--- config.mk ---
export PLATFORM = ihp-sg13g2
export DESIGN_NAME = wb_master_core
export DESIGN_NICKNAME = d
export VERILOG_FILES = /design/src/rtl/wb_pkg.sv /design/src/rtl/wb_timeout_ctr.sv /design/src/rtl/wb_master_core.sv
export SDC_FILE = /design/constraint.sdc
export NUM_CORES = 1
export LEC_CHECK = 0
export BUFFER_PORTS_ARGS = -buffer_cell sg13g2_buf_2
export CAP_MARGIN = 10
export CORE_MARGIN = 18
export CORE_UTILIZATION = 50
export CTS_CLUSTER_DIAMETER = 150
export DETAILED_ROUTE_END_ITERATION = 7
export PLACE_DENSITY_LB_ADDON = 0.1
export SYNTH_ARGS = -nofsm -noshare
export SYNTH_HDL_FRONTEND = slang
export SYNTH_HIERARCHICAL = 1
export SYNTH_SLANG_ARGS = --single-unit
--- constraint.sdc ---
create_clock -name clk_i -period 3.5 [get_ports clk_i]
set_clock_uncertainty 0.2 [all_clocks]
set_input_delay 0.35 -clock clk_i [delete_from_list [all_inputs] [get_ports clk_i]]
set_output_delay 0.35 -clock clk_i [all_outputs]
set_load 0.005 [all_outputs]
--- src/rtl/wb_pkg.sv ---
// rtl/wb_pkg.sv - shared widths and FSM state type for the Wishbone master core
package wb_pkg;

  localparam int ADDR_WIDTH = 16;
  localparam int DATA_WIDTH = 32;
  localparam int GRANULE    = 8;
  localparam int SEL_WIDTH  = DATA_WIDTH / GRANULE;

  typedef enum logic [1:0] {
    IDLE = 2'd0,
    REQ  = 2'd1,
    WAIT = 2'd2,
    RESP = 2'd3
  } state_t;

endpackage

--- src/rtl/wb_timeout_ctr.sv ---
// rtl/wb_timeout_ctr.sv - cycle counter that flags when a bus cycle has run TIMEOUT cycles
module wb_timeout_ctr #(
  parameter int TIMEOUT = 64
) (
  input  logic clk_i,
  input  logic rst_i,
  input  logic clear_i,
  input  logic enable_i,
  output logic expired_o
);

  localparam int CW = (TIMEOUT > 1) ? $clog2(TIMEOUT) : 1;

  logic [CW-1:0] r_count;

  // Count cycles of an active bus cycle; clear has priority so each cycle starts at zero.
  always_ff @(posedge clk_i or posedge rst_i) begin
    if (rst_i) begin
      r_count <= '0;
    end else if (clear_i) begin
      r_count <= '0;
    end else if (enable_i) begin
      r_count <= r_count + 1'b1;
    end
  end

  // Expired in the last allowed cycle, so the FSM leaves on the following edge.
  assign expired_o = (r_count == CW'(TIMEOUT - 1));

endmodule

--- src/rtl/wb_master_core.sv ---
// rtl/wb_master_core.sv - single-transfer Wishbone B4 pipelined master with command/response handshakes
module wb_master_core #(
  parameter  int ADDR_WIDTH = wb_pkg::ADDR_WIDTH,
  parameter  int DATA_WIDTH = wb_pkg::DATA_WIDTH,
  parameter  int GRANULE    = wb_pkg::GRANULE,
  parameter  int TIMEOUT    = 64,
  localparam int SEL_WIDTH  = DATA_WIDTH / GRANULE
) (
  input  logic                  clk_i,
  input  logic                  rst_i,
  input  logic                  cmd_valid_i,
  output logic                  cmd_ready_o,
  input  logic                  cmd_we_i,
  input  logic [ADDR_WIDTH-1:0] cmd_adr_i,
  input  logic [DATA_WIDTH-1:0] cmd_dat_i,
  input  logic [SEL_WIDTH-1:0]  cmd_sel_i,
  output logic                  rsp_valid_o,
  input  logic                  rsp_ready_i,
  output logic [DATA_WIDTH-1:0] rsp_dat_o,
  output logic                  rsp_err_o,
  output logic                  rsp_timeout_o,
  output logic                  cyc_o,
  output logic                  stb_o,
  output logic                  we_o,
  output logic [ADDR_WIDTH-1:0] adr_o,
  output logic [DATA_WIDTH-1:0] dat_o,
  output logic [SEL_WIDTH-1:0]  sel_o,
  input  logic [DATA_WIDTH-1:0] dat_i,
  input  logic                  ack_i,
  input  logic                  err_i,
  input  logic                  stall_i
);

  import wb_pkg::*;

  state_t                r_state;
  state_t                w_next;
  logic                  w_active;
  logic                  w_expired;
  logic                  w_rsp_load;
  logic                  w_rsp_err;
  logic                  w_rsp_tmo;
  logic [DATA_WIDTH-1:0] w_rsp_dat;

  logic                  r_cyc;
  logic                  r_stb;
  logic                  r_we;
  logic [ADDR_WIDTH-1:0] r_adr;
  logic [DATA_WIDTH-1:0] r_dat;
  logic [SEL_WIDTH-1:0]  r_sel;
  logic                  r_rsp_valid;
  logic                  r_rsp_err;
  logic                  r_rsp_tmo;
  logic [DATA_WIDTH-1:0] r_rsp_dat;

  assign w_active = (r_state == REQ) || (r_state == WAIT);

  wb_timeout_ctr #(
    .TIMEOUT (TIMEOUT)
  ) u_timeout_ctr (
    .clk_i     (clk_i),
    .rst_i     (rst_i),
    .clear_i   (!w_active),
    .enable_i  (w_active),
    .expired_o (w_expired)
  );

  // State register; reset discards any transfer in flight.
  always_ff @(posedge clk_i or posedge rst_i) begin
    if (rst_i) begin
      r_state <= IDLE;
    end else begin
      r_state <= w_next;
    end
  end

  // Next state and response capture; a slave response beats the timeout in the same cycle.
  always_comb begin
    w_next     = r_state;
    w_rsp_load = 1'b0;
    w_rsp_err  = 1'b0;
    w_rsp_tmo  = 1'b0;
    w_rsp_dat  = '0;
    case (r_state)
      IDLE: begin
        if (cmd_valid_i) w_next = REQ;
      end
      REQ, WAIT: begin
        if ((r_state == WAIT || !stall_i) && (ack_i || err_i)) begin
          w_next     = RESP;
          w_rsp_load = 1'b1;
          w_rsp_err  = err_i;
          w_rsp_dat  = (!r_we && !err_i) ? dat_i : '0;
        end else if (w_expired) begin
          w_next     = RESP;
          w_rsp_load = 1'b1;
          w_rsp_err  = 1'b1;
          w_rsp_tmo  = 1'b1;
        end else if (r_state == REQ && !stall_i) begin
          w_next = WAIT;
        end
      end
      RESP: begin
        if (rsp_ready_i) w_next = IDLE;
      end
      default: w_next = IDLE;
    endcase
  end

  // Registered bus and response outputs; bus fields hold the accepted command until the next one.
  always_ff @(posedge clk_i or posedge rst_i) begin
    if (rst_i) begin
      r_cyc       <= 1'b0;
      r_stb       <= 1'b0;
      r_we        <= 1'b0;
      r_adr       <= '0;
      r_dat       <= '0;
      r_sel       <= '0;
      r_rsp_valid <= 1'b0;
      r_rsp_err   <= 1'b0;
      r_rsp_tmo   <= 1'b0;
      r_rsp_dat   <= '0;
    end else begin
      r_cyc <= (w_next == REQ) || (w_next == WAIT);
      r_stb <= (w_next == REQ);
      if (r_state == IDLE && cmd_valid_i) begin
        r_we  <= cmd_we_i;
        r_adr <= cmd_adr_i;
        r_dat <= cmd_dat_i;
        r_sel <= cmd_sel_i;
      end
      if (w_rsp_load) begin
        r_rsp_valid <= 1'b1;
        r_rsp_err   <= w_rsp_err;
        r_rsp_tmo   <= w_rsp_tmo;
        r_rsp_dat   <= w_rsp_dat;
      end else if (r_state == RESP && rsp_ready_i) begin
        r_rsp_valid <= 1'b0;
        r_rsp_err   <= 1'b0;
        r_rsp_tmo   <= 1'b0;
        r_rsp_dat   <= '0;
      end
    end
  end

  assign cmd_ready_o   = (r_state == IDLE);
  assign cyc_o         = r_cyc;
  assign stb_o         = r_stb;
  assign we_o          = r_we;
  assign adr_o         = r_adr;
  assign dat_o         = r_dat;
  assign sel_o         = r_sel;
  assign rsp_valid_o   = r_rsp_valid;
  assign rsp_err_o     = r_rsp_err;
  assign rsp_timeout_o = r_rsp_tmo;
  assign rsp_dat_o     = r_rsp_dat;

endmodule

--- ihp-sg13g2_excerpts/config.mk ---
# Excerpt of ihp-sg13g2/config.mk
# A value set with ?= is a default, which the design's own settings replace.
export DONT_USE_CELLS += \
sg13g2_lgcp_1 \
sg13g2_sighold \
sg13g2_slgcp_1 \
sg13g2_dfrbp_2
export IO_PLACER_V ?= Metal2
export IO_PLACER_H ?= Metal3
export MIN_ROUTING_LAYER    ?= Metal2
export MAX_ROUTING_LAYER    ?= Metal5
--- ihp-sg13g2_excerpts/tech.lef ---
# Excerpt of ihp-sg13g2/lef/sg13g2_tech.lef
LAYER Metal1
  TYPE ROUTING ;
  DIRECTION HORIZONTAL ;
  PITCH 0.42 ;
  WIDTH 0.16 ;
END Metal1
LAYER Metal2
  TYPE ROUTING ;
  DIRECTION VERTICAL ;
  PITCH 0.48 ;
  WIDTH 0.20 ;
END Metal2
LAYER Metal3
  TYPE ROUTING ;
  DIRECTION HORIZONTAL ;
  PITCH 0.42 ;
  WIDTH 0.20 ;
END Metal3
LAYER Metal4
  TYPE ROUTING ;
  DIRECTION VERTICAL ;
  PITCH 0.48 ;
  WIDTH 0.20 ;
END Metal4
LAYER Metal5
  TYPE ROUTING ;
  DIRECTION HORIZONTAL ;
  PITCH 0.42 ;
  WIDTH 0.20 ;
END Metal5
# Excerpt of ihp-sg13g2/lef/sg13g2_stdcell.lef
SITE CoreSite
  CLASS CORE ;
  SIZE 0.48 BY 3.78 ;
END CoreSite
--- ihp-sg13g2_excerpts/setRC.tcl ---
# Excerpt of ihp-sg13g2/setRC.tcl
# kohm/um and pF/um, for estimates until the routed wires are extracted.
set_layer_rc -layer Metal2 -resistance 2.53519E-03 -capacitance 1.69121E-04
set_layer_rc -layer Metal3 -resistance 1.54329E-03 -capacitance 1.82832E-04
set_layer_rc -layer Metal4 -resistance 6.31424E-04 -capacitance 1.66454E-04
set_layer_rc -layer Metal5 -resistance 6.84051E-04 -capacitance 8.57431E-05
set_wire_rc -signal -resistance 2.07259E-03 -capacitance 1.73072E-04
set_wire_rc -clock -resistance 2.48603E-03 -capacitance 1.44812E-04
--- ihp-sg13g2_excerpts/cells.lib ---
/* An excerpt, not the whole library; the values are those that the flow read. It holds, for a
   selection of cell families, the type with the most total area after synthesis of run 1. Some
   cells of the worst setup path after layout of run 1 are included. Some of that path's arcs have
   their delay table, with only the index points near the path's slews and loads. Everything else is
   left out. */
/* ihp-sg13g2/lib/sg13g2_stdcell_typ_1p20V_25C.lib */
library (sg13g2_stdcell_typ_1p20V_25C) {
  delay_model : table_lookup;
  capacitive_load_unit (1,pf);
  leakage_power_unit : "1pW";
  time_unit : "1ns";
  voltage_unit : "1V";
  input_threshold_pct_fall : 50;
  input_threshold_pct_rise : 50;
  nom_temperature : 25;
  nom_voltage : 1.2;
  output_threshold_pct_fall : 50;
  output_threshold_pct_rise : 50;
  slew_lower_threshold_pct_fall : 20;
  slew_lower_threshold_pct_rise : 20;
  slew_upper_threshold_pct_fall : 80;
  slew_upper_threshold_pct_rise : 80;
  operating_conditions (sg13g2_stdcell_typ_1p20V_25C) {
    process : 1;
    temperature : 25;
    voltage : 1.2;
  }
  lu_table_template (TIMING_DELAY_7x7ds1) {
    variable_1 : input_net_transition;
    variable_2 : total_output_net_capacitance;
  }
  cell (sg13g2_a21oi_1) {
    area : 9.072;
    pin (Y) {
      direction : "output";
      function : "!((A1*A2)+B1)";
      max_capacitance : 0.3;
      timing () {
        related_pin : "A2";
        timing_sense : negative_unate;
        timing_type : combinational;
        cell_fall (TIMING_DELAY_7x7ds1) {
          index_1 ("0.0186, 0.0966");
          index_2 ("0.001, 0.0234");
          values ( \
            "0.0437264, 0.138243", \
            "0.0725252, 0.175583" \
          );
        }
      }
    }
    pin (A1) {
      direction : "input";
      capacitance : 0.00301392;
    }
    pin (A2) {
      direction : "input";
      capacitance : 0.00304949;
    }
    pin (B1) {
      direction : "input";
      capacitance : 0.00287829;
    }
  }
  cell (sg13g2_buf_8) {
    area : 23.5872;
    cell_leakage_power : 692.69;
    pin (X) {
      direction : "output";
      function : "A";
      max_capacitance : 2.4;
    }
    pin (A) {
      direction : "input";
      capacitance : 0.00856578;
    }
  }
  cell (sg13g2_dfrbpq_1) {
    area : 48.9888;
    cell_leakage_power : 510.516;
    pin (Q) {
      direction : "output";
      function : "IQ";
      max_capacitance : 0.3;
      timing () {
        related_pin : "CLK";
        timing_sense : non_unate;
        timing_type : rising_edge;
        cell_rise (TIMING_DELAY_7x7ds1) {
          index_1 ("0.0186, 0.0966");
          index_2 ("0.001, 0.0234, 0.039");
          values ( \
            "0.156312, 0.221556, 0.264872", \
            "0.193883, 0.259702, 0.303134" \
          );
        }
      }
    }
    pin (CLK) {
      direction : "input";
      capacitance : 0.00276968;
    }
    pin (D) {
      direction : "input";
      capacitance : 0.00141962;
    }
    pin (RESET_B) {
      direction : "input";
      capacitance : 0.00508666;
    }
    ff (IQ,IQN) {
      clear : "RESET_B'";
      clocked_on : "CLK";
      next_state : "D";
    }
  }
  cell (sg13g2_mux2_1) {
    area : 18.144;
    cell_leakage_power : 246.339;
    pin (X) {
      direction : "output";
      function : "(!S*A0)+(S*A1)";
      max_capacitance : 0.3;
    }
    pin (A0) {
      direction : "input";
      capacitance : 0.00278055;
    }
    pin (A1) {
      direction : "input";
      capacitance : 0.00288461;
    }
    pin (S) {
      direction : "input";
      capacitance : 0.00505031;
    }
  }
  cell (sg13g2_nand2b_1) {
    area : 9.072;
    pin (Y) {
      direction : "output";
      function : "!(!A_N*B)";
      max_capacitance : 0.3;
      timing () {
        related_pin : "A_N";
        timing_sense : positive_unate;
        timing_type : combinational;
        cell_rise (TIMING_DELAY_7x7ds1) {
          index_1 ("0.0966, 0.174, 0.3294");
          index_2 ("0.001, 0.0234");
          values ( \
            "0.0854411, 0.151485", \
            "0.106475, 0.173123", \
            "0.136113, 0.205001" \
          );
        }
      }
    }
    pin (A_N) {
      direction : "input";
      capacitance : 0.00224218;
    }
    pin (B) {
      direction : "input";
      capacitance : 0.00302537;
    }
  }
  cell (sg13g2_nand3_1) {
    area : 9.072;
    cell_leakage_power : 87.1848;
    pin (Y) {
      direction : "output";
      function : "!(A*B*C)";
      max_capacitance : 0.3;
    }
    pin (A) {
      direction : "input";
      capacitance : 0.00287977;
    }
    pin (B) {
      direction : "input";
      capacitance : 0.00300949;
    }
    pin (C) {
      direction : "input";
      capacitance : 0.00297917;
    }
  }
  cell (sg13g2_nor2_1) {
    area : 7.2576;
    pin (Y) {
      direction : "output";
      function : "!(A+B)";
      max_capacitance : 0.3;
      timing () {
        related_pin : "A";
        timing_sense : negative_unate;
        timing_type : combinational;
        cell_rise (TIMING_DELAY_7x7ds1) {
          index_1 ("0.0966, 0.174, 0.3294");
          index_2 ("0.001, 0.0234");
          values ( \
            "0.0656106, 0.20404", \
            "0.078468, 0.231196", \
            "0.0942048, 0.278964" \
          );
        }
      }
    }
    pin (A) {
      direction : "input";
      capacitance : 0.00304068;
    }
    pin (B) {
      direction : "input";
      capacitance : 0.00291906;
    }
  }
  cell (sg13g2_o21ai_1) {
    area : 9.072;
    cell_leakage_power : 126.64;
    pin (Y) {
      direction : "output";
      function : "!((A1+A2)*B1)";
      max_capacitance : 0.3;
      timing () {
        related_pin : "A2";
        timing_sense : negative_unate;
        timing_type : combinational;
        cell_fall (TIMING_DELAY_7x7ds1) {
          index_1 ("0.0966, 0.174");
          index_2 ("0.001, 0.0234");
          values ( \
            "0.0625656, 0.168741", \
            "0.0752713, 0.197652" \
          );
        }
      }
    }
    pin (A1) {
      direction : "input";
      capacitance : 0.00337155;
    }
    pin (A2) {
      direction : "input";
      capacitance : 0.0033406;
    }
    pin (B1) {
      direction : "input";
      capacitance : 0.00320963;
    }
  }
}
# The excerpt's cells in the synthesized netlist of run 1
# synth_cells_by_type
lib_cell	count	total_area_um2
dfrbpq_1	98	4800.9
mux2_1	53	961.6
o21ai_1	42	381.0
nand3_1	35	317.5
buf_8	13	306.6
nor2_1	13	94.3
a21oi_1	7	63.5
nand2b_1	3	27.2
types not in the excerpt (16)	70	549.8
all cells	334	7502.5

# Worst setup path after layout of run 1, arc by arc
# With extracted wires. A load is pins plus wire; the timer also models wire resistance, so a delay can differ from the table's value at that load.
# layout_path_start
kind	register -> register
launch_clk_at_ns	0.3379
# layout_path_arcs
lib_cell	arc	edge_in_out	input_wire_delay_ns	input_slew_ns	load_pF	cell_delay_ns	out_arrival_ns
dfrbpq_1	CLK to Q	rise to rise	0.0000	0.0361	0.0190	0.2171	0.5550
nand4_1	D to Y	rise to fall	0.0001	0.0845	0.0115	0.1893	0.7444
nor2_1	A to Y	fall to rise	0.0001	0.1598	0.0109	0.1426	0.8871
nand2b_1	A_N to Y	rise to rise	0.0001	0.1168	0.0174	0.1393	1.0265
a21oi_1	A2 to Y	rise to fall	0.0002	0.0844	0.0077	0.0985	1.1252
o21ai_1	A2 to Y	fall to rise	0.0001	0.0689	0.0348	0.3179	1.4432
buf_1	A to X	rise to rise	0.0006	0.3644	0.0337	0.2365	1.6803
buf_1	A to X	rise to rise	0.0004	0.1446	0.0281	0.1755	1.8561
buf_1	A to X	rise to rise	0.0003	0.1209	0.0385	0.1980	2.0544
o21ai_1	A2 to Y	rise to fall	0.0002	0.1621	0.0041	0.0900	2.1446
# layout_capture
arrival_ns	2.1446
required_ns	3.5138
slack_ns	1.3692

==> results of run 1 <==
layout make-up:
type,instances,share of cell area (%)
timing repair buffer,301,30.2
multi-input combinational,177,19.4
sequential,98,44.1
clock buffer,17,3.60
clock inverter,14,0.700
inverter,40,2.00
stage by stage:
| stage | cells | cell area, µm² |
|---|---|---|
| after floorplan | 334 | 7500 |
| after global placement | 531 | 9020 |
| after detailed placement | 531 | 9020 |
| after CTS | 637 | 10700 |
| after global routing | 647 | 10900 |
| final | 647 | 10900 |
layer usage:
metal | track usage [%] | up-vias
Metal1 | - | 1821
Metal2 | 25.6 | 1592
Metal3 | 13.5 | 61
Metal4 | 0.269 | 0
Metal5 | 0 | -
synthesized netlist by cell type:
| cell type | number |
|---|---|
| sg13g2_and3_1 | 1 |
| sg13g2_buf_4 | 3 |
| sg13g2_xnor2_1 | 1 |
| sg13g2_buf_2 | 3 |
| sg13g2_and2_1 | 2 |
| sg13g2_or2_1 | 2 |
| sg13g2_nor3_1 | 2 |
| sg13g2_nand2b_2 | 1 |
| sg13g2_nand2_1 | 5 |
| sg13g2_dfrbpq_1 | 98 |
| sg13g2_nand2b_1 | 3 |
| sg13g2_nand4_1 | 2 |
| sg13g2_nor2_2 | 1 |
| sg13g2_a21o_1 | 1 |
| sg13g2_a221oi_1 | 1 |
| sg13g2_xor2_1 | 3 |
| sg13g2_buf_8 | 13 |
| sg13g2_o21ai_1 | 42 |
| sg13g2_nand3_1 | 35 |
| sg13g2_mux2_1 | 53 |
| sg13g2_or3_1 | 2 |
| sg13g2_a21oi_1 | 7 |
| sg13g2_inv_1 | 40 |
| sg13g2_nor2_1 | 13 |
cells in the final DEF, fill, tap and decap left out, drive strengths merged:
cell type | synthesis | final
nand4 | 2 | 2
mux2 | 53 | 53
buf | 19 | 233
xor2 | 3 | 3
or3 | 2 | 2
o21ai | 42 | 42
nand2b | 4 | 4
a21o | 1 | 1
dfrbpq | 98 | 98
or2 | 2 | 2
a221oi | 1 | 1
nor2 | 14 | 14
dlygate4sd3 | 0 | 85
and3 | 1 | 1
nand2 | 5 | 5
xnor2 | 1 | 1
a21oi | 7 | 7
nand3 | 35 | 35
inv | 40 | 54
and2 | 2 | 2
nor3 | 2 | 2
what timing repair did:
action	CTS	global route
setup buffers	0	0
hold buffers	75	10
hold endpoints to repair	75	10
flip-flops by register name (all words and copies together), names as in the netlist:
signal	flops
rsp_err_o	1
we_o	1
r_state	2
sel_o	4
rsp_timeout_o	1
rsp_valid_o	1
stb_o	1
dat_o	32
cyc_o	1
u_timeout_ctr/r_count	6
adr_o	16
rsp_dat_o	32
tightest hold or removal path, stage by stage:
cell	delay, ns
sg13g2_buf_2	0.07
sg13g2_a21oi_1	0.08
sg13g2_nor2_1	0.03
report_power, final:
group	switching [µW]	internal [µW]
clock network	285	357
logic	459	570
registers	152	2120
kinds of logic (layout without fill, tap and decap cells):
| logic type | after synthesis | count (layout) | share of synthesized area, % |
|---|---|---|---|
| multiplexers | 53 | 53 | 12.8 |
| buffers and inverters | 59 | 372 | 7.93 |
| XOR/XNOR | 4 | 4 | 0.774 |
| flip-flops | 98 | 98 | 64.0 |
| AND/OR/NAND/NOR | 69 | 69 | 8.20 |
| AO/OA/AOI/OAI | 51 | 51 | 6.29 |
worst max path at each step:
stage                          endpoint  slack [ns]  depth (start not counted)
after floorplan                adr_o[0]        1.15                          1
after global placement    rsp_dat_o[18]        1.47                          9
after detailed placement  rsp_dat_o[18]        1.40                          9
after CTS                 rsp_dat_o[21]        1.39                          9
after global routing      rsp_dat_o[22]        1.10                          9
final                     rsp_dat_o[22]        1.37                          9
==> results, run 1 <==
- The run finished, with violations left.
- The final reports fail on fanout limit.
- STA puts the critical path data required time at ~3.5 ns.
- The well-tap cell count is 0.
- The number of buffers and inverters on the critical path is 3.
- The number of antenna violations at the first check in global routing is 0.
- Yosys attributes the largest share of cell area to sg13g2_dfrbpq_1, sg13g2_mux2_1, sg13g2_o21ai_1.
- The die covers 25100 µm².
- The count of inserted antenna diode cells is 0.
- Compared with the post-synthesis result, the final layout area differs by 45.0%.
- Setup violations remaining at the end of the flow were counted as 0.
- The number of buffers created by CTS is 17.
- The average instance area after synthesis is 22.5 µm².
- STA classifies the critical path endpoint as a flip-flop.
- STA classifies the critical path startpoint as a flip-flop.
- The path with the worst hold slack has its endpoint at stb_o.
- The routed design has 17700 µm of wire.
- CTS saw about 100 sinks.
- The routed design uses 362 µm of Metal4 wire.
- The sequential fraction of the synthesis area is 64.0%.
- The clock-pin slew on the worst setup and hold paths is 0.04 ns.
- The power per cell area is 362 nW/µm².
- Headroom to the max-slew limit came out at 85.5%.
- In this run the worst path has a maximum fanout of 8.
- The via count of the first global-routing pass is 3637.
- The antenna violation net count after detailed routing is 0.
- Setup repair after global routing left no endpoint under its margin.
- The routability congestion estimate is 0.591.
- The final core utilization is 73.8%.
- The origin of the worst setup path is u_timeout_ctr/r_count[1].
- The routed length on Metal2 is 10300 µm.
- The worst hold path cell count is 3.
- The standard-cell row count is 32.
- In the synthesized netlist, the number of instances is 334.
- In this run the critical register-to-register path is launched from u_timeout_ctr/r_count[1].
- The total area inside the core boundary comes to roughly 15000 µm².
- Synthesis produced a netlist with a net count of 426.
- The final global-route overflow total is 0.
- The number of DRC markers in iteration 0 is 241.
- For this run, design rule violations remaining after detail routing come to 0.
- The signal on the critical path passes through nand4_1 -> nor2_1 -> nand2b_1 -> a21oi_1 -> o21ai_1 -> buf_1 -> buf_1 -> buf_1 -> o21ai_1.
- The number of top-level pins is 183.
- The filler cells instantiated in the layout total 589.
- The initial utilization of the core area, before any placement, comes to 50.9%.
- The post-synthesis sequential element count is between 90 and 100.
- The type of the tightest min-delay check is in2reg.
- The source-to-sink clock delay at the later pin of the worst-skew pair is ~0.34 ns.
- The mean routed wirelength per cell is between 20 and 30 µm.
- Across the run, the number of max-cap violations was 0.
- The floorplan die height is between 150 and 200 µm.
- At the pin with the least slew margin, the transition time is 0.364 ns.
- The first global-routing pass estimated 26900 µm of wire.
- Wire segments on Metal3 add up to roughly 7000 µm in the final route.
- The final hold violation count is 0.
- The total chip power is 3940 µW.
- The combined area of all synthesized cells is 7500 µm².
- In this design, the stage delay of the slowest critical-path cell is 0.32 ns.
- Data arrives at the worst endpoint at 2.14 ns.
- The highest layer used for signal routing is Metal4.
- The clock tree root driver cell is sg13g2_buf_4.
- In the final layout, the multi-input gates occupy 2110 µm².
- The worst hold path begins at cmd_valid_i.
- The number of gates resized after CTS is 0.
- The post-route fraction of the period consumed by the critical path is 60.9%.
- The H-tree level count is 4.
- Summing all flip-flop and latch instances after layout gives 4800 µm².
- In this design, the critical path's most frequently occurring cell is sg13g2_buf_1.
- Broken down by cell family, the worst path's largest delay share belongs to buffers and inverters.
- The number of port buffers is 182.
- The worst setup margin is 1.37 ns.
- During synthesis, Yosys emitted a total of 4 warnings.
- The post-route netlist has 31.1% of its cells at a drive strength greater than 1.
- The critical register-to-register path endpoint is rsp_dat_o[22].
- The worst hold slack after final layout is 0.0253 ns.
- The summed negative setup slack over all endpoints is 0 ns.
- Of all cell types, the one taking the most synthesized area is sg13g2_dfrbpq_1.
- The first TritonRoute pass finished after 4 iterations.
- The largest net degree at the start of global routing is 17.
- TritonCTS built the clock tree.
- The minimum clock period after layout is 2.13 ns.
- The top cell type's share of synthesized area is 64.0%.
- VDD sags by at most around 5.6 mV.
- The top achievable clock speed is 469 MHz.
- The total vias in the final route is 3474.
- The worst setup timing slack at the placement stage is around 1.4 ns.
- Global routing used 9.45% of the available tracks.
- Dividing the detail-routed via count by the number of cells gives 5.37.
- The leakage component of the power is 0.346 µW.
- Counting along the longest clock path gives a buffer depth of 2.
- The start-to-end type of the worst setup path is reg2reg.
- The count of pins over their slew limit is 0.
- The die outline width is 158 µm.
- The netlist uses 24 different library cells.
- The placed wire-length estimate after detailed placement is 12600 µm.
- The max-fanout violation count is 1.
- The path depth of the worst reg2reg path is 9.
- The internal reg-to-reg setup slack is 1.37 ns.
- The slowest cell on the critical path is sg13g2_o21ai_1.
- For this run, the post-layout net count is 727.
Power figures use the tool's default switching activity.
==> run 2, diff against run 1 <==
- ABC_AREA: not set -> 1
- CORE_UTILIZATION: 50 -> 44
- clock period: 3.5 -> 1.8 ns (I/O delays scaled with it)
==> results, run 2 <==
- The required time of the critical path is 1.82 ns (was 3.51 ns).
- The cell taking the most area after synthesis is sg13g2_dfrbpq_1 (unchanged).
- The routability congestion estimate came to 0.550 (was 0.591).
- The source-to-sink clock delay at the later pin of the worst-skew pair is 0.33 ns (was 0.34 ns).
- The total chip power is 7860 µW (was 3940 µW).
- The total vias in the final route is 3584 (was 3474).
- The first-pass GRT wire length came to 28000 µm (was 26900 µm).
- The share of cells above drive strength 1 was 32.4% (was 31.1%).
- The count of TritonRoute iterations in the first routing pass is 4 (unchanged).
- The post-route fraction of the period consumed by the critical path is 88.6% (was 60.9%).
- The H-tree level count is 4 (unchanged).
- The number of port buffers is 182 (unchanged).
- The maximum buffer depth of the clock tree is 2 (unchanged).
- The area growth from synthesis to layout was 50.1% (was 45.0%).
- The placeable core region is 16700 µm² (was 14700 µm²).
- The largest fanout of any net on the critical path is 8 (unchanged).
- The sequential fraction of the synthesis area came to 64.3% (was 64.0%).
- The power per cell area is 701 nW/µm² (was 362 nW/µm²).
- The clock-pin slew on the worst setup and hold paths is 0.04 ns (about the same).
- The initial core utilization came to 44.9% (was 50.9%).
- The standard-cell row count is 34 (was 32).
- The count of inserted antenna diode cells is 0 (unchanged).
- The die footprint is 27700 µm² (was 25100 µm²).
- The well-tap cell count is 0 (unchanged).
- The final hold violation count came to 0 (unchanged).
- The number of DRC markers in iteration 0 is 139 (was 241).
- The average instance area after synthesis is 22.0 µm² (was 22.5 µm²).
- The CTS sink count is 98 (unchanged).
- The via count of the first global-routing pass is 3832 (was 3637).
- The post-synthesis instance total is 339 (was 334).
- The type of the tightest min-delay check is reg2reg (was in2reg).
- The worst setup margin is 0.205 ns (was 1.37 ns).
- The total nets after synthesis is 431 (was 426).
- The total routing resource utilization after global routing is 8.98% (was 9.45%).
- The minimum clock period after layout is 1.60 ns (was 2.13 ns).
- Ranking of synthesized cells by area: sg13g2_dfrbpq_1, sg13g2_mux2_1, sg13g2_nand3_1 (was sg13g2_dfrbpq_1, sg13g2_mux2_1, sg13g2_o21ai_1).
- The final net count is 758 (was 727).
- Leading post-synthesis cells by instance count: sg13g2_dfrbpq_1, sg13g2_nand3_1, sg13g2_mux2_1, sg13g2_nand2_1 (was sg13g2_dfrbpq_1, sg13g2_mux2_1, sg13g2_o21ai_1, sg13g2_inv_1, sg13g2_nand3_1).
- The largest net degree at the start of global routing is 17 (unchanged).
- The number of warnings printed during yosys synthesis came to 4 (unchanged).
- The endpoint class of the critical path is a flip-flop (unchanged).
- The number of top-level pins is 183 (unchanged).
- The via-per-instance ratio is 5.29 (was 5.37).
- The predominant post-synthesis flop cell is sg13g2_dfrbpq_1 (unchanged).
- The die outline width is 166 µm (was 158 µm).
- The total routed wirelength is 18500 µm (was 17700 µm).
- Most frequent cells in the layout: sg13g2_buf_2, sg13g2_dfrbpq_1, sg13g2_dlygate4sd3_1 (unchanged).
- The number of remaining DRC errors came to 0 (unchanged).
- The most repeated cell in the gate-level netlist after synthesis was sg13g2_dfrbpq_1 (unchanged).
- The number of antenna violations at the first check in global routing was 0 (unchanged).
- The reported max-cap violation count is 0 (unchanged).
- The mean routed wirelength per cell is 27.2 µm (was 27.4 µm).
- The floorplan die height is 166 µm (was 158 µm).
- The top achievable clock speed came to 627 MHz (was 469 MHz).
- Outcome: finished, violations left (unchanged).
- The max-fanout violation count is 1 (unchanged).
- The maximum resistive drop on vdd is 7.33 mV (was 5.63 mV).
- The final global-route overflow total came to 0 (unchanged).
- The top cell type's share of synthesized area is 64.3% (was 64.0%).
- Violated checks: fanout limit (unchanged).
- The transition at the pin with the smallest max-transition slack is 0.241 ns (was 0.364 ns).
- The combined area of all synthesized cells was 7470 µm² (was 7500 µm²).
- The antenna violation net count after detailed routing is 0 (unchanged).
- The final-layout fill cell count is 782 (was 589).
- The arrival time of data at the critical path endpoint is 1.61 ns (was 2.14 ns).
- The total of endpoints with negative setup slack in the final report was 0 (unchanged).
- The number of buffers created by CTS was 17 (unchanged).
- The most common library cell in the layout ignoring fill and taps is sg13g2_buf_2 (unchanged).
- The start-to-end type of the worst setup path is reg2reg (unchanged).
- Setup repair after global routing missed its margin: no (unchanged).
- The leakage component of the power is 0.436 µW (was 0.346 µW).
- The worst setup timing slack at the placement stage came to 0.396 ns (was 1.40 ns).
- The placed wire-length estimate after detailed placement is 13100 µm (was 12600 µm).
- The post-synthesis sequential element count is 98 (unchanged).
- The category of the worst setup path launch point is a flip-flop (unchanged).
- The summed negative setup slack over all endpoints is 0 ns (unchanged).
- The relative slew slack is 90.4% (was 85.5%).
- The count of pins over their slew limit is 0 (unchanged).
- The clock tree root driver cell is sg13g2_buf_4 (unchanged).
- The TritonCTS clock tree is done (unchanged).
- The number of gates resized after CTS is 0 (unchanged).
- The count of distinct cell types in the synthesized netlist is 23 (was 24).
## run 2: cell types whose count changed in the layout (fill, tap and decap cells not counted), moves of 3 or more
cell,change
sg13g2_xor2_1,-3
sg13g2_nand3_1,+39
sg13g2_buf_2,+6
sg13g2_dlygate4sd3_1,+8
sg13g2_buf_1,+14
sg13g2_nand2_1,+42
sg13g2_o21ai_1,-39
sg13g2_nand2_2,+9
sg13g2_a21oi_1,-4
sg13g2_inv_1,-30
sg13g2_nor2_1,-6
## run 2: logic make-up (layout without fill, tap and decap cells)
| family | after synthesis | in the layout | share of synthesized area [%] |
|---|---|---|---|
| flops | 98 | 98 | 64.3 |
| buf+inv | 34 | 373 | 5.08 |
| simple gates | 147 | 147 | 16.9 |
| compound gates | 7 | 7 | 0.898 |
| mux | 53 | 53 | 12.9 |
## run 2: path summary, 6_finish.rpt
| path | cells after the start | slack, ns | from | to |
|---|---|---|---|---|
| setup / recovery | 9 | 0.20 | u_timeout_ctr/r_count[0] | rsp_dat_o[2] |
| hold / removal | 2 | 0.09 | rsp_dat_o[15] | rsp_dat_o[15] |
| setup reg to reg | 9 | 0.20 | u_timeout_ctr/r_count[0] | rsp_dat_o[2] |
| hold reg to reg | 2 | 0.09 | rsp_dat_o[15] | rsp_dat_o[15] |
| max in group asynchronous | 6 | 0.58 | rst_i | dat_o[30] |
| min in group asynchronous | 3 | 0.28 | rst_i | rsp_valid_o |
## run 2: layer usage
layer / wire (µm) / vias to the layer above / GRT usage [%] / share of wire [%]
Metal5: 0 / - / 0 / 0
Metal4: 228 / 0 / 0 / 1.2
Metal3: 7270 / 32 / 12.7 / 39
Metal2: 11000 / 1645 / 24.7 / 59
Metal1: - / 1907 / - / -
## run 2: cell type report
class | count | area [µm²] | share of cell area (%)
clock buffer | 17 | 392 | 3.50
inverter | 13 | 79.8 | 0.712
multi-input combinational | 207 | 2290 | 20.4
clock inverter | 14 | 76.2 | 0.680
timing repair buffer | 329 | 3570 | 31.9
sequential | 98 | 4800 | 42.8
## run 2: report_power, final
part	internal (µW)	switching, µW
Combinational	1160	942
Clock	694	552
Sequential	4190	323
Total	6040	1820
## run 2: metrics by stage
| stage | instance area [µm²] | hold WS, ns | utilization (%) | instances |
|---|---|---|---|---|
| floorplan | 7470 | 0.0617 | - | 339 |
| detailed placement | 9220 | 0.0788 | 55.3 | 553 |
| finish | 11200 | 0.0930 | 67.3 | 678 |
| global placement | 9220 | 0.0726 | 55.3 | 553 |
| global route | 11200 | 0.106 | 67.3 | 678 |
| CTS | 11200 | 0.0900 | 67.3 | 677 |
## run 2: worst max-delay path: stages (launching register included)
cell,delay [ns]
sg13g2_dfrbpq_1,0.23
sg13g2_nand2_2,0.09
sg13g2_nor3_1,0.16
sg13g2_inv_1,0.07
sg13g2_nand2_1,0.05
sg13g2_nand2_2,0.07
sg13g2_buf_2,0.13
sg13g2_nand3_1,0.05
sg13g2_nand2_1,0.05
sg13g2_dlygate4sd3_1,0.37
## run 2: timing repair
item | 4_1_cts | 5_1_grt
endpoints found under the setup margin | 0 | 1
setup buffers | 0 | 1
endpoints found under the hold margin | 96 | 0
hold buffers | 93 | 0
==> run 3, diff against run 2 <==
- CORE_UTILIZATION: 44 -> 35
==> results, run 3 (synthesis gave the netlist of run 2 again) <==
- The minimum clock period after layout is 1.41 ns (was 1.60 ns).
- The share of cells above drive strength 1 was 32.1% (was 32.4%).
- The combinational cell fraction of total power is 23.9% (was 26.7%).
- The total of endpoints with negative setup slack in the final report is 0 (unchanged).
- The first-pass GRT wire length was 27300 µm (was 28000 µm).
- The clock-pin slew on the worst setup and hold paths came to 0.03 ns (was 0.04 ns).
- The clock tree root driver cell is sg13g2_buf_8 (was sg13g2_buf_4).
- The number of antenna violations at the first check in global routing is 0 (unchanged).
- The maximum buffer depth of the clock tree is 2 (unchanged).
- The number of port buffers is 182 (unchanged).
- The via-per-instance ratio is 5.17 (was 5.29).
- The count of inserted antenna diode cells is 0 (unchanged).
- The total routing resource utilization after global routing was 7.33% (was 8.98%).
- The via count of the first global-routing pass is 3817 (was 3832).
- The initial core utilization came to 35.8% (was 44.9%).
- The number of buffers inserted by hold repair at cts is 88 (was 93).
- The total vias in the final route is 3462 (was 3584).
- The number of buffers created by CTS came to 17 (unchanged).
- The die outline width is 182 µm (was 166 µm).
- The max-fanout violation count was 1 (unchanged).
- The summed negative setup slack over all endpoints is 0 ns (unchanged).
- The number of gates resized after CTS is 0 (unchanged).
- The worst path buffer plus inverter count is 4 (was 3).
- The well-tap cell count is 0 (unchanged).
- The total routed wirelength is 18000 µm (was 18500 µm).
- Violated checks: fanout limit (unchanged).
- The floorplan die height came to 182 µm (was 166 µm).
- The wire length on Metal3 came to 7540 µm (was 7270 µm).
- The number of setup buffers added after CTS was 0 (unchanged).
- The number of DRC markers in iteration 0 came to 165 (was 139).
- The net switching share of the total power came to 22.2% (was 23.1%).
- The start-to-end type of the worst setup path is in2reg (was reg2reg).
- The total length of routed Metal4 wires was 90 µm (was 228 µm).
- The largest incremental delay on the critical path is 0.38 ns (was 0.37 ns).
- The final global-route overflow total is 0 (unchanged).
- The required time of the critical path is 1.78 ns (was 1.82 ns).
- The share of total power in the clock network is 23.7% (was 15.9%).
- Setup repair after global routing missed its margin: no (unchanged).
- The reported max-cap violation count is 0 (unchanged).
- The arrival time of data at the critical path endpoint was 1.38 ns (was 1.61 ns).
- The placed wire-length estimate after detailed placement is 13700 µm (was 13100 µm).
- The internal power summed over all cells is 6680 µW (was 6040 µW).
- The startpoint of the tightest hold check path is err_i (was rsp_dat_o[15]).
- The CTS sink count was 98 (unchanged).
- Most frequent cells in the layout: sg13g2_buf_2, sg13g2_dfrbpq_1, sg13g2_dlygate4sd3_1 (unchanged).
- The final net count is 750 (was 758).
- The transition at the pin with the smallest max-transition slack is 0.402 ns (was 0.241 ns).
- The placeable core region came to 20900 µm² (was 16700 µm²).
- The standard-cell row count is 38 (was 34).
- The kind of cell adding the most delay to the critical path is buffers and inverters (unchanged).
- The source-to-sink clock delay at the later pin of the worst-skew pair is 0.30 ns (was 0.33 ns).
- The routability congestion estimate is 0.557 (was 0.550).
- The largest net degree at the start of global routing is 17 (unchanged).
- The worst setup timing slack at the placement stage is 0.363 ns (was 0.396 ns).
- The start of the worst register-to-register path is r_state[0] (was u_timeout_ctr/r_count[0]).
- CP Cell Sequence: dlygate4sd3_1 -> buf_2 -> nand2b_1 -> nand2_1 -> nand2_1 -> nand2_2 -> buf_1 -> buf_1 -> nand3_1 -> nand2_1 (was nand2_2 -> nor3_1 -> inv_1 -> nand2_1 -> nand2_2 -> buf_2 -> nand3_1 -> nand2_1 -> dlygate4sd3_1).
- The H-tree level count is 4 (unchanged).
- The worst setup margin was 0.393 ns (was 0.205 ns).
- The origin of the worst setup path is ack_i (was u_timeout_ctr/r_count[0]).
- The net switching power of the design is 1900 µW (was 1820 µW).
- The number of top-level pins is 183 (unchanged).
- The final hold violation count is 0 (unchanged).
- The category of the worst setup path launch point is an input pin (was flip-flop).
- The top achievable clock speed is 711 MHz (was 627 MHz).
- The sequential share of power is 52.4% (was 57.5%).
- The antenna violation net count after detailed routing is 0 (unchanged).
- The area growth from synthesis to layout was 53.4% (was 50.1%).
- The most frequent cell on the critical path is sg13g2_nand2_1.
- Outcome: finished, violations left (unchanged).
- The die footprint is 33200 µm² (was 27700 µm²).
- The count of pins over their slew limit is 0 (unchanged).
- The mean routed wirelength per cell came to 26.9 µm (was 27.2 µm).
- The leakage component of the power is 0.695 µW (was 0.436 µW).
- The maximum resistive drop on vdd is 10.9 mV (was 7.33 mV).
- The number of remaining DRC errors is 0 (unchanged).
- The post-route fraction of the period consumed by the critical path is 78.2% (was 88.6%).
- The routed length on Metal2 is 10400 µm (was 11000 µm).
- The power per cell area came to 749 nW/µm² (was 701 nW/µm²).
- The TritonCTS clock tree is done (unchanged).
- The endpoint class of the critical path is a flip-flop (unchanged).
- The largest fanout of any net on the critical path was 8 (unchanged).
- The slowest cell on the critical path is sg13g2_dlygate4sd3_1 (unchanged).
- The relative slew slack came to 84.0% (was 90.4%).
- The most common library cell in the layout ignoring fill and taps is sg13g2_buf_2 (unchanged).
- The count of TritonRoute iterations in the first routing pass is 4 (unchanged).
- The type of the tightest min-delay check is in2reg (was reg2reg).
## run 3: power by group through the flow
| stage | registers, µW | clock network, µW | logic, µW |
|---|---|---|---|
| 6_report | 4500 | 2030 | 2050 |
| 3_3_place_gp | 4520 | 0 | 1950 |
| 5_1_grt | 4570 | 2150 | 2270 |
| 2_1_floorplan | 4500 | 0 | 1010 |
| 3_5_place_dp | 4530 | 0 | 1950 |
| 4_1_cts | 4510 | 2080 | 2080 |
## run 3: tightest hold or removal path: cells and delay by family
kind | cells | cell delay (ns)
buffers and inverters | 2 | 0.11
and+or+nand+nor | 3 | 0.17
## run 3: cell type report
| class | instances | area (µm²) |
|---|---|---|
| Multi-Input combinational cell | 207 | 2290 |
| Timing Repair Buffer | 321 | 3460 |
| Sequential cell | 98 | 4800 |
| Clock buffer | 17 | 749 |
| Fill cell | 1104 | 9430 |
| Inverter | 13 | 79.8 |
| Clock inverter | 14 | 76.2 |
## run 3: worst paths after layout
check                                end  slack (ns)  cells after the start
max in group asynchronous      dat_o[29]        0.53                      5
hold / removal                 rsp_err_o        0.02                      5
min in group asynchronous    rsp_valid_o        0.34                      3
hold reg to reg                rsp_err_o        0.09                      2
setup / recovery           rsp_dat_o[26]        0.39                     10
setup reg to reg               dat_o[15]        0.42                      5
## run 3: stage by stage
step           instance area, µm²  utilization (%)  power [µW]  std cells  hold slack [ns]
2_1_floorplan                7470                -        5510        339           0.0617
3_3_place_gp                 9200             44.0        6470        551           0.0737
3_5_place_dp                 9200             44.0        6480        551           0.0818
4_1_cts                     11500             54.8        8670        670          0.00927
5_1_grt                     11500             54.8        8990        670           0.0306
6_report                    11500             54.8        8580        670           0.0244
## run 3: per-layer routing
layer / share of wire (%) / track usage, % / up-vias
Metal4: 0.50 / 0 / 0
Metal1: - / - / 1886
Metal2: 58 / 19.4 / 1556
Metal5: 0 / 0 / -
Metal3: 42 / 10.9 / 20
